<file path="config.mk">
export PLATFORM = ihp-sg13g2
export DESIGN_NAME = rob_buffer_flat
export DESIGN_NICKNAME = d
export VERILOG_FILES = /design/src/rtl/rob_if.sv /design/src/rtl/rob_buffer.sv /design/src/flat_wrapper.sv
export SDC_FILE = /design/constraint.sdc
export NUM_CORES = 2
export LEC_CHECK = 0
export BUFFER_PORTS_ARGS = -buffer_cell sg13g2_buf_2
export CAP_MARGIN = 5
export CORE_MARGIN = 20
export CORE_UTILIZATION = 54
export CTS_CLUSTER_DIAMETER = 100
export CTS_CLUSTER_SIZE = 7
export DETAILED_ROUTE_END_ITERATION = 10
export PLACE_DENSITY = 0.77
export SYNTH_ARGS = -nofsm -noshare
export SYNTH_HDL_FRONTEND = slang
export SYNTH_SLANG_ARGS = --single-unit
</file>
<file path="constraint.sdc">
create_clock -name clk -period 2.1 [get_ports clk]
set_input_delay 0.105 -clock clk [delete_from_list [all_inputs] [get_ports clk]]
set_output_delay 0.105 -clock clk [all_outputs]
set_load 0.02 [all_outputs]
</file>
<file path="src/rtl/rob_if.sv">
// rob_if: bundles the reorder buffer's rename, execute, commit and status
// signals so they travel as one port.
//   slave  : the reorder buffer (consumes alloc/wb/commit_ready, produces the rest)
//   master : whoever drives rename/execute/commit (consumes ROB outputs)
// Handshakes: a transfer happens on a rising edge where valid && ready are both
// high. The offering side holds its payload stable while valid is high and
// ready is low. Writeback ports have no ready; a strobe is always consumed.
interface rob_if #(
  parameter int DEPTH    = 16,
  parameter int IDX_W    = $clog2(DEPTH),
  parameter int PC_W     = 32,
  parameter int AREG_W   = 5,
  parameter int PREG_W   = 6,
  parameter int DATA_W   = 32,
  parameter int WB_PORTS = 2
);
  // allocation from rename
  logic                       alloc_valid;
  logic                       alloc_ready;
  logic [PC_W-1:0]            alloc_pc;
  logic [AREG_W-1:0]          alloc_lrd;
  logic [PREG_W-1:0]          alloc_prd;
  logic                       alloc_is_store;
  logic                       alloc_is_load;
  logic                       alloc_is_branch;
  logic                       alloc_pred_taken;
  logic [PC_W-1:0]            alloc_pred_target;
  logic [IDX_W-1:0]           alloc_idx;
  // completions from execute
  logic [WB_PORTS-1:0]        wb_valid;
  logic [WB_PORTS*IDX_W-1:0]  wb_idx;
  logic [WB_PORTS*DATA_W-1:0] wb_result;
  logic [WB_PORTS-1:0]        wb_taken;
  logic [WB_PORTS*PC_W-1:0]   wb_target;
  // retirement to commit
  logic                       commit_valid;
  logic                       commit_ready;
  logic [PC_W-1:0]            commit_pc;
  logic [AREG_W-1:0]          commit_lrd;
  logic [PREG_W-1:0]          commit_prd;
  logic [DATA_W-1:0]          commit_result;
  logic                       commit_is_store;
  logic                       commit_is_load;
  // recovery and status
  logic                       flush;
  logic [PC_W-1:0]            redirect_pc;
  logic [IDX_W:0]             count;
  logic                       full;
  logic                       empty;

  modport slave (
    input  alloc_valid, alloc_pc, alloc_lrd, alloc_prd, alloc_is_store,
           alloc_is_load, alloc_is_branch, alloc_pred_taken, alloc_pred_target,
           wb_valid, wb_idx, wb_result, wb_taken, wb_target, commit_ready,
    output alloc_ready, alloc_idx, commit_valid, commit_pc, commit_lrd,
           commit_prd, commit_result, commit_is_store, commit_is_load,
           flush, redirect_pc, count, full, empty
  );

  modport master (
    output alloc_valid, alloc_pc, alloc_lrd, alloc_prd, alloc_is_store,
           alloc_is_load, alloc_is_branch, alloc_pred_taken, alloc_pred_target,
           wb_valid, wb_idx, wb_result, wb_taken, wb_target, commit_ready,
    input  alloc_ready, alloc_idx, commit_valid, commit_pc, commit_lrd,
           commit_prd, commit_result, commit_is_store, commit_is_load,
           flush, redirect_pc, count, full, empty
  );
endinterface

</file>
<file path="src/rtl/rob_buffer.sv">
// rob_buffer: reorder buffer with internal head/tail pointers. One in-order
// allocation per cycle, WB_PORTS out-of-order completions per cycle, one
// in-order retirement per cycle. A mispredicted branch is resolved when it
// retires: flush/redirect_pc fire that cycle and all younger entries drop.
// Ports:
//   clk   : clock, rising edge
//   rst_n : asynchronous active-low reset
//   bus   : rob_if.slave (alloc_*, wb_*, commit_*, flush, redirect_pc,
//           count, full, empty)
// Optional build macro ROB_WB_BYPASS_EN: a writeback hitting the head index
// makes it retireable in the same cycle, with result/taken/target taken from
// that port. Without it, writeback is visible one cycle later.
module rob_buffer #(
  parameter int DEPTH    = 16,
  parameter int IDX_W    = $clog2(DEPTH),
  parameter int PC_W     = 32,
  parameter int AREG_W   = 5,
  parameter int PREG_W   = 6,
  parameter int DATA_W   = 32,
  parameter int WB_PORTS = 2
) (
  input logic  clk,
  input logic  rst_n,
  rob_if.slave bus
);
  localparam int PTR_W = IDX_W + 1;

  // pointers carry a wrap bit above the index bits
  logic [PTR_W-1:0] head, tail;
  logic [DEPTH-1:0] valid, done;

  logic [PC_W-1:0]   pc_q          [DEPTH];
  logic [AREG_W-1:0] lrd_q         [DEPTH];
  logic [PREG_W-1:0] prd_q         [DEPTH];
  logic              is_store_q    [DEPTH];
  logic              is_load_q     [DEPTH];
  logic              is_branch_q   [DEPTH];
  logic              pred_taken_q  [DEPTH];
  logic [PC_W-1:0]   pred_target_q [DEPTH];
  logic [DATA_W-1:0] result_q      [DEPTH];
  logic              taken_q       [DEPTH];
  logic [PC_W-1:0]   target_q      [DEPTH];

  logic [IDX_W-1:0]  h, t;
  logic              hd_done, hd_taken;
  logic [PC_W-1:0]   hd_target;
  logic [DATA_W-1:0] hd_result;
  logic              retire, mispredict, alloc_fire;

  assign h = head[IDX_W-1:0];
  assign t = tail[IDX_W-1:0];

  // head entry view, optionally overridden by a same-cycle writeback
  always_comb begin
    hd_done   = done[h];
    hd_taken  = taken_q[h];
    hd_target = target_q[h];
    hd_result = result_q[h];
`ifdef ROB_WB_BYPASS_EN
    for (int p = 0; p < WB_PORTS; p++) begin
      if (bus.wb_valid[p] && (bus.wb_idx[p*IDX_W +: IDX_W] == h)) begin
        hd_done   = 1'b1;
        hd_taken  = bus.wb_taken[p];
        hd_target = bus.wb_target[p*PC_W +: PC_W];
        hd_result = bus.wb_result[p*DATA_W +: DATA_W];
      end
    end
`else
`endif
  end

  assign bus.full  = (head[IDX_W] != tail[IDX_W]) && (h == t);
  assign bus.empty = (head == tail);
  assign bus.count = tail - head;

  assign bus.commit_valid    = valid[h] && hd_done;
  assign bus.commit_pc       = pc_q[h];
  assign bus.commit_lrd      = lrd_q[h];
  assign bus.commit_prd      = prd_q[h];
  assign bus.commit_result   = hd_result;
  assign bus.commit_is_store = is_store_q[h];
  assign bus.commit_is_load  = is_load_q[h];

  assign retire     = bus.commit_valid && bus.commit_ready;
  assign mispredict = is_branch_q[h] &&
                      ((pred_taken_q[h] != hd_taken) ||
                       (hd_taken && (pred_target_q[h] != hd_target)));
  assign bus.flush  = retire && mispredict;
  assign bus.redirect_pc = !bus.flush ? '0 :
                           hd_taken   ? hd_target : (pc_q[h] + PC_W'(4));

  // flush blocks allocation so the squash never races a new entry
  assign bus.alloc_ready = !bus.full && !bus.flush;
  assign bus.alloc_idx   = t;
  assign alloc_fire      = bus.alloc_valid && bus.alloc_ready;

  // control state: pointers and valid/done bits
  always_ff @(posedge clk or negedge rst_n) begin
    if (!rst_n) begin
      head  <= '0;
      tail  <= '0;
      valid <= '0;
      done  <= '0;
    end else begin
      for (int p = 0; p < WB_PORTS; p++) begin
        if (bus.wb_valid[p] && valid[bus.wb_idx[p*IDX_W +: IDX_W]])
          done[bus.wb_idx[p*IDX_W +: IDX_W]] <= 1'b1;
      end
      if (bus.flush) begin
        // the branch retires; everything younger is discarded
        valid <= '0;
        head  <= head + PTR_W'(1);
        tail  <= head + PTR_W'(1);
      end else begin
        if (retire) begin
          valid[h] <= 1'b0;
          head     <= head + PTR_W'(1);
        end
        if (alloc_fire) begin
          valid[t] <= 1'b1;
          done[t]  <= 1'b0;
          tail     <= tail + PTR_W'(1);
        end
      end
    end
  end

  // payload storage, no reset needed; later ports overwrite earlier ones
  always_ff @(posedge clk) begin
    for (int p = 0; p < WB_PORTS; p++) begin
      if (bus.wb_valid[p] && valid[bus.wb_idx[p*IDX_W +: IDX_W]]) begin
        result_q[bus.wb_idx[p*IDX_W +: IDX_W]] <= bus.wb_result[p*DATA_W +: DATA_W];
        taken_q[bus.wb_idx[p*IDX_W +: IDX_W]]  <= bus.wb_taken[p];
        target_q[bus.wb_idx[p*IDX_W +: IDX_W]] <= bus.wb_target[p*PC_W +: PC_W];
      end
    end
    if (alloc_fire) begin
      pc_q[t]          <= bus.alloc_pc;
      lrd_q[t]         <= bus.alloc_lrd;
      prd_q[t]         <= bus.alloc_prd;
      is_store_q[t]    <= bus.alloc_is_store;
      is_load_q[t]     <= bus.alloc_is_load;
      is_branch_q[t]   <= bus.alloc_is_branch;
      pred_taken_q[t]  <= bus.alloc_pred_taken;
      pred_target_q[t] <= bus.alloc_pred_target;
    end
  end
endmodule

</file>
<file path="src/flat_wrapper.sv">
// flat-port wrapper written by rule: the top's interface ports become plain ports
module rob_buffer_flat 
#(
  parameter int DEPTH    = 16,
  parameter int IDX_W    = $clog2(DEPTH),
  parameter int PC_W     = 32,
  parameter int AREG_W   = 5,
  parameter int PREG_W   = 6,
  parameter int DATA_W   = 32,
  parameter int WB_PORTS = 2
)
  (clk, rst_n, bus_alloc_valid, bus_alloc_pc, bus_alloc_lrd, bus_alloc_prd, bus_alloc_is_store, bus_alloc_is_load, bus_alloc_is_branch, bus_alloc_pred_taken, bus_alloc_pred_target, bus_wb_valid, bus_wb_idx, bus_wb_result, bus_wb_taken, bus_wb_target, bus_commit_ready, bus_alloc_ready, bus_alloc_idx, bus_commit_valid, bus_commit_pc, bus_commit_lrd, bus_commit_prd, bus_commit_result, bus_commit_is_store, bus_commit_is_load, bus_flush, bus_redirect_pc, bus_count, bus_full, bus_empty);
  rob_if #(.DEPTH(DEPTH), .IDX_W(IDX_W), .PC_W(PC_W), .AREG_W(AREG_W), .PREG_W(PREG_W), .DATA_W(DATA_W), .WB_PORTS(WB_PORTS)) bus_i ();
  input logic clk;
  input logic rst_n;
  input wire logic [$bits(bus_i.alloc_valid)-1:0] bus_alloc_valid;
  input wire logic [$bits(bus_i.alloc_pc)-1:0] bus_alloc_pc;
  input wire logic [$bits(bus_i.alloc_lrd)-1:0] bus_alloc_lrd;
  input wire logic [$bits(bus_i.alloc_prd)-1:0] bus_alloc_prd;
  input wire logic [$bits(bus_i.alloc_is_store)-1:0] bus_alloc_is_store;
  input wire logic [$bits(bus_i.alloc_is_load)-1:0] bus_alloc_is_load;
  input wire logic [$bits(bus_i.alloc_is_branch)-1:0] bus_alloc_is_branch;
  input wire logic [$bits(bus_i.alloc_pred_taken)-1:0] bus_alloc_pred_taken;
  input wire logic [$bits(bus_i.alloc_pred_target)-1:0] bus_alloc_pred_target;
  input wire logic [$bits(bus_i.wb_valid)-1:0] bus_wb_valid;
  input wire logic [$bits(bus_i.wb_idx)-1:0] bus_wb_idx;
  input wire logic [$bits(bus_i.wb_result)-1:0] bus_wb_result;
  input wire logic [$bits(bus_i.wb_taken)-1:0] bus_wb_taken;
  input wire logic [$bits(bus_i.wb_target)-1:0] bus_wb_target;
  input wire logic [$bits(bus_i.commit_ready)-1:0] bus_commit_ready;
  output wire logic [$bits(bus_i.alloc_ready)-1:0] bus_alloc_ready;
  output wire logic [$bits(bus_i.alloc_idx)-1:0] bus_alloc_idx;
  output wire logic [$bits(bus_i.commit_valid)-1:0] bus_commit_valid;
  output wire logic [$bits(bus_i.commit_pc)-1:0] bus_commit_pc;
  output wire logic [$bits(bus_i.commit_lrd)-1:0] bus_commit_lrd;
  output wire logic [$bits(bus_i.commit_prd)-1:0] bus_commit_prd;
  output wire logic [$bits(bus_i.commit_result)-1:0] bus_commit_result;
  output wire logic [$bits(bus_i.commit_is_store)-1:0] bus_commit_is_store;
  output wire logic [$bits(bus_i.commit_is_load)-1:0] bus_commit_is_load;
  output wire logic [$bits(bus_i.flush)-1:0] bus_flush;
  output wire logic [$bits(bus_i.redirect_pc)-1:0] bus_redirect_pc;
  output wire logic [$bits(bus_i.count)-1:0] bus_count;
  output wire logic [$bits(bus_i.full)-1:0] bus_full;
  output wire logic [$bits(bus_i.empty)-1:0] bus_empty;
  assign bus_i.alloc_valid = bus_alloc_valid;
  assign bus_i.alloc_pc = bus_alloc_pc;
  assign bus_i.alloc_lrd = bus_alloc_lrd;
  assign bus_i.alloc_prd = bus_alloc_prd;
  assign bus_i.alloc_is_store = bus_alloc_is_store;
  assign bus_i.alloc_is_load = bus_alloc_is_load;
  assign bus_i.alloc_is_branch = bus_alloc_is_branch;
  assign bus_i.alloc_pred_taken = bus_alloc_pred_taken;
  assign bus_i.alloc_pred_target = bus_alloc_pred_target;
  assign bus_i.wb_valid = bus_wb_valid;
  assign bus_i.wb_idx = bus_wb_idx;
  assign bus_i.wb_result = bus_wb_result;
  assign bus_i.wb_taken = bus_wb_taken;
  assign bus_i.wb_target = bus_wb_target;
  assign bus_i.commit_ready = bus_commit_ready;
  assign bus_alloc_ready = bus_i.alloc_ready;
  assign bus_alloc_idx = bus_i.alloc_idx;
  assign bus_commit_valid = bus_i.commit_valid;
  assign bus_commit_pc = bus_i.commit_pc;
  assign bus_commit_lrd = bus_i.commit_lrd;
  assign bus_commit_prd = bus_i.commit_prd;
  assign bus_commit_result = bus_i.commit_result;
  assign bus_commit_is_store = bus_i.commit_is_store;
  assign bus_commit_is_load = bus_i.commit_is_load;
  assign bus_flush = bus_i.flush;
  assign bus_redirect_pc = bus_i.redirect_pc;
  assign bus_count = bus_i.count;
  assign bus_full = bus_i.full;
  assign bus_empty = bus_i.empty;
  rob_buffer #(.DEPTH(DEPTH), .IDX_W(IDX_W), .PC_W(PC_W), .AREG_W(AREG_W), .PREG_W(PREG_W), .DATA_W(DATA_W), .WB_PORTS(WB_PORTS)) u_core (.clk(clk), .rst_n(rst_n), .bus(bus_i));
endmodule
</file>
==> metrics <==
crit-path max FO 7; grt total ovfl 0; drt total wl 552300 um; Die Y 678.3 um; initial antenna violation count 35; Starting Density 0.5431; clk slew on worst S/H paths 0.03 ns; number of global-route vias before repair 97.60k; biggest area consumer among synthesized cells dfrbpq_1; clock root buffer buf_16; total CTS buffers 417; final worst clock skew 0.03013 ns; ANT nets after route 0; sequential cell area 114900 sq um; Critical Path RT 2.00 ns; Row Count 168; min Tclk post-route 3.307 ns; die width 678.3 um; Final setup viols 1436; Synth top area share 0.5224; final worst slack -1.207 ns; area of the multi-input gates 90930 sq um; Main synth FF type dfrbpq_1; worst min path class in -> reg; max frequency 302.4 MHz; Distinct cells, synth 33; RSZ-0062 raised after global routing yes; P per Cell Area 768.3 nW/um^2; routed wire length on Metal4 35820 um; Rel. slew slack 0.7557; DRT iter0 DRCs 6756; Final Power 217.1 mW; Fin. Hold Viols 0; Leak 10310 nW; Tcrit/Tclk final 1.575; Yosys reg bits 2346; largest net degree at the start of global routing 17; total number of vias 97.39k; Least-Margin Pin Slew 0.6125 ns; Detail Placement HPWL 403800 um; Slew Viols, Final 0; RD Place Congestion 0.5172; Area growth, synth to finish 28.43%; DR WL/cell 36.31 um; Net Sw Frac 0.2524; Max Cap Violations 0; Tap Count 0; post-synthesis instance area 220000 sq um; post-layout util 0.6975; Syn Area/Cell 21.07 sq um; DRT Metal2 WL 279800 um; # fillers 16.08k; sequential fraction of the synthesis area 0.5224; Sequential Power Share 0.455; top post-synthesis cells by area dfrbpq_1 52%, mux4_1 12%, mux2_1 10%; TritonCTS clock tree done; Clock H-tree levels 6; synth warn 1; Via-to-Cell Ratio 6.403; CP Data Arrival Time 3.20 ns; io pins 346; Comb power frac 0.327; Final #Nets 15.37k; core area 405100 sq um; critical path class reg -> out; GR Util All Layers 0.1474; failing checks fanout limit, setup timing; Max Buffers Root-to-Sink 4; Setup crit end kind output port; Int Power 162.3 mW; Clock power frac 0.218; CP Launch Type register; maximum vdd drop 31980 uV; Sw Pwr 54.80 mW; # port buffers 345; wire length on Metal3 236000 um; DRT Pass-1 Iters 5; DRC violations left 0; dpl ws -1.286 ns; status finished, violations left; worst skew pair latency 0.49 ns; share of cells above drive strength 1 0.1231; Syn Inst Count 10.44k; Die Footprint 460100 sq um; max-fanout violation count 1; Num Clock Sinks 2346; first-pass GRT wire length 798300 um
what timing repair did:
item	in CTS	in global routing
setup endpoints to repair	1438	1663
pin swaps	29	29
resized for setup	184	84
cloned	0	0
hold buffers	230	0
hold endpoints to repair	1716	0
setup buffers	20	25
cell usage in the layout, fill, tap and decap left out, types with 25 or more instances in the layout:
cell	n
mux2_1	1269
nand3_1	25
dlygate4sd3_1	230
mux4_1	670
a21oi_1	1075
xnor2_1	58
buf_4	207
and2_1	27
buf_16	560
a22oi_1	124
buf_2	669
nor3_1	30
nor2_1	80
buf_1	1744
dfrbpq_1	2344
tiehi	2304
nand2_1	1133
o21ai_1	1084
nor2b_1	1045
buf_8	378
Yosys cell counts, types with 22 or more instances:
cell type  instances
o21ai_1         1084
a21oi_1         1079
buf_1            829
buf_8            164
mux2_1          1270
nand3_1           25
buf_4             83
buf_2            240
nor3_1            38
xnor2_1           58
dfrbpq_1        2346
and2_1            29
buf_16            22
nand2_1         1143
nor2b_1         1047
a22oi_1          124
nor2_1            92
mux4_1           670
xor2_1            24
power by group through the flow:
stage                     sequential [mW]  combinational (mW)  clock (mW)
after floorplan                      94.9                46.5           0
after global placement               97.4                65.3           0
after detailed placement             98.4                67.1           0
after CTS                            98.3                69.4        47.1
after global routing                 99.9                75.1        48.8
final                                98.7                71.0        47.4
cell type report:
cell class	count	area share
flip-flops and latches	2346	0.4068
repair buffers	3323	0.1370
multi-input cells	6744	0.3218
tie cells	2304	0.05918
clock inverters	2	0.00006421
diodes	12	0.0002312
clock buffers	465	0.07465
inverters	14	0.0002890
through the flow:
stage / hold slack, ns / cell area (sq um) / cells / TNS [ns]
global route: 0.009005 / 282600 / 15210 / -1379.65
detailed placement: 0.2785 / 255100 / 14460 / -1506.91
floorplan: 0.2020 / 236900 / 12750 / -0.06519
CTS: 0.0001209 / 281300 / 15170 / -1155.96
global placement: 0.2704 / 255000 / 14460 / -1574.91
finish: 0.1391 / 282600 / 15210 / -1231.32
path summary, 6_finish.rpt:
kind	start	end	slack, ns	depth (start not counted)
min in group asynchronous	rst_n	u_core.tail[3]$_DFFE_PN0P_	0.28	2
min	bus_wb_idx[7]	u_core.result_q[2][9]$_DFFE_PP_	0.14	5
max in group asynchronous	rst_n	u_core.done[4]$_DFF_PN0_	1.19	4
max	u_core.head[0]$_DFFE_PN0P_	bus_redirect_pc[25]	-1.21	17
min reg2reg	u_core.lrd_q[8][1]$_DFFE_PP_	u_core.lrd_q[8][1]$_DFFE_PP_	0.31	1
max reg2reg	u_core.head[0]$_DFFE_PN0P_	u_core.pred_target_q[7][21]$_DFFE_PP_	-1.14	21
layer usage:
| layer | up-vias | global-route usage | share of wire |
|---|---|---|---|
| Metal2 | 46430 | 0.3582 | 0.51 |
| Metal3 | 4381 | 0.2311 | 0.43 |
| Metal5 | - | 0 | 0.0013 |
| Metal4 | 96 | 0.01294 | 0.065 |
| Metal1 | 46480 | - | - |
registers in the layout, indices dropped and copies added, names as in the netlist, 80 cells and up:
name,flops
u_core.pred_target_q,512
u_core.prd_q,96
u_core.pc_q,512
u_core.target_q,512
u_core.result_q,512
u_core.lrd_q,80
cell families after synthesis:
family          count (synthesis)  share of synthesized area
flops                        2346                     0.5224
buf+inv                      1352                    0.06518
other cells                     1                 0.00003299
xor+xnor                       82                   0.005410
mux                          1940                     0.2208
simple gates                 2427                    0.09042
compound gates               2295                    0.09580
critical path, cell delays in order, from the launching register on:
cell      delay, ns
dfrbpq_2       0.26
buf_16         0.12
buf_8          0.10
buf_1          0.16
buf_4          0.18
mux4_1         0.20
mux4_1         0.21
nand3_1        0.13
buf_4          0.12
nor4_2         0.16
buf_2          0.13
buf_1          0.11
nand4_1        0.14
xnor2_1        0.28
o21ai_1        0.12
buf_2          0.13
nor2_2         0.09
buf_8          0.09
(Power assumes the default switching activity.)
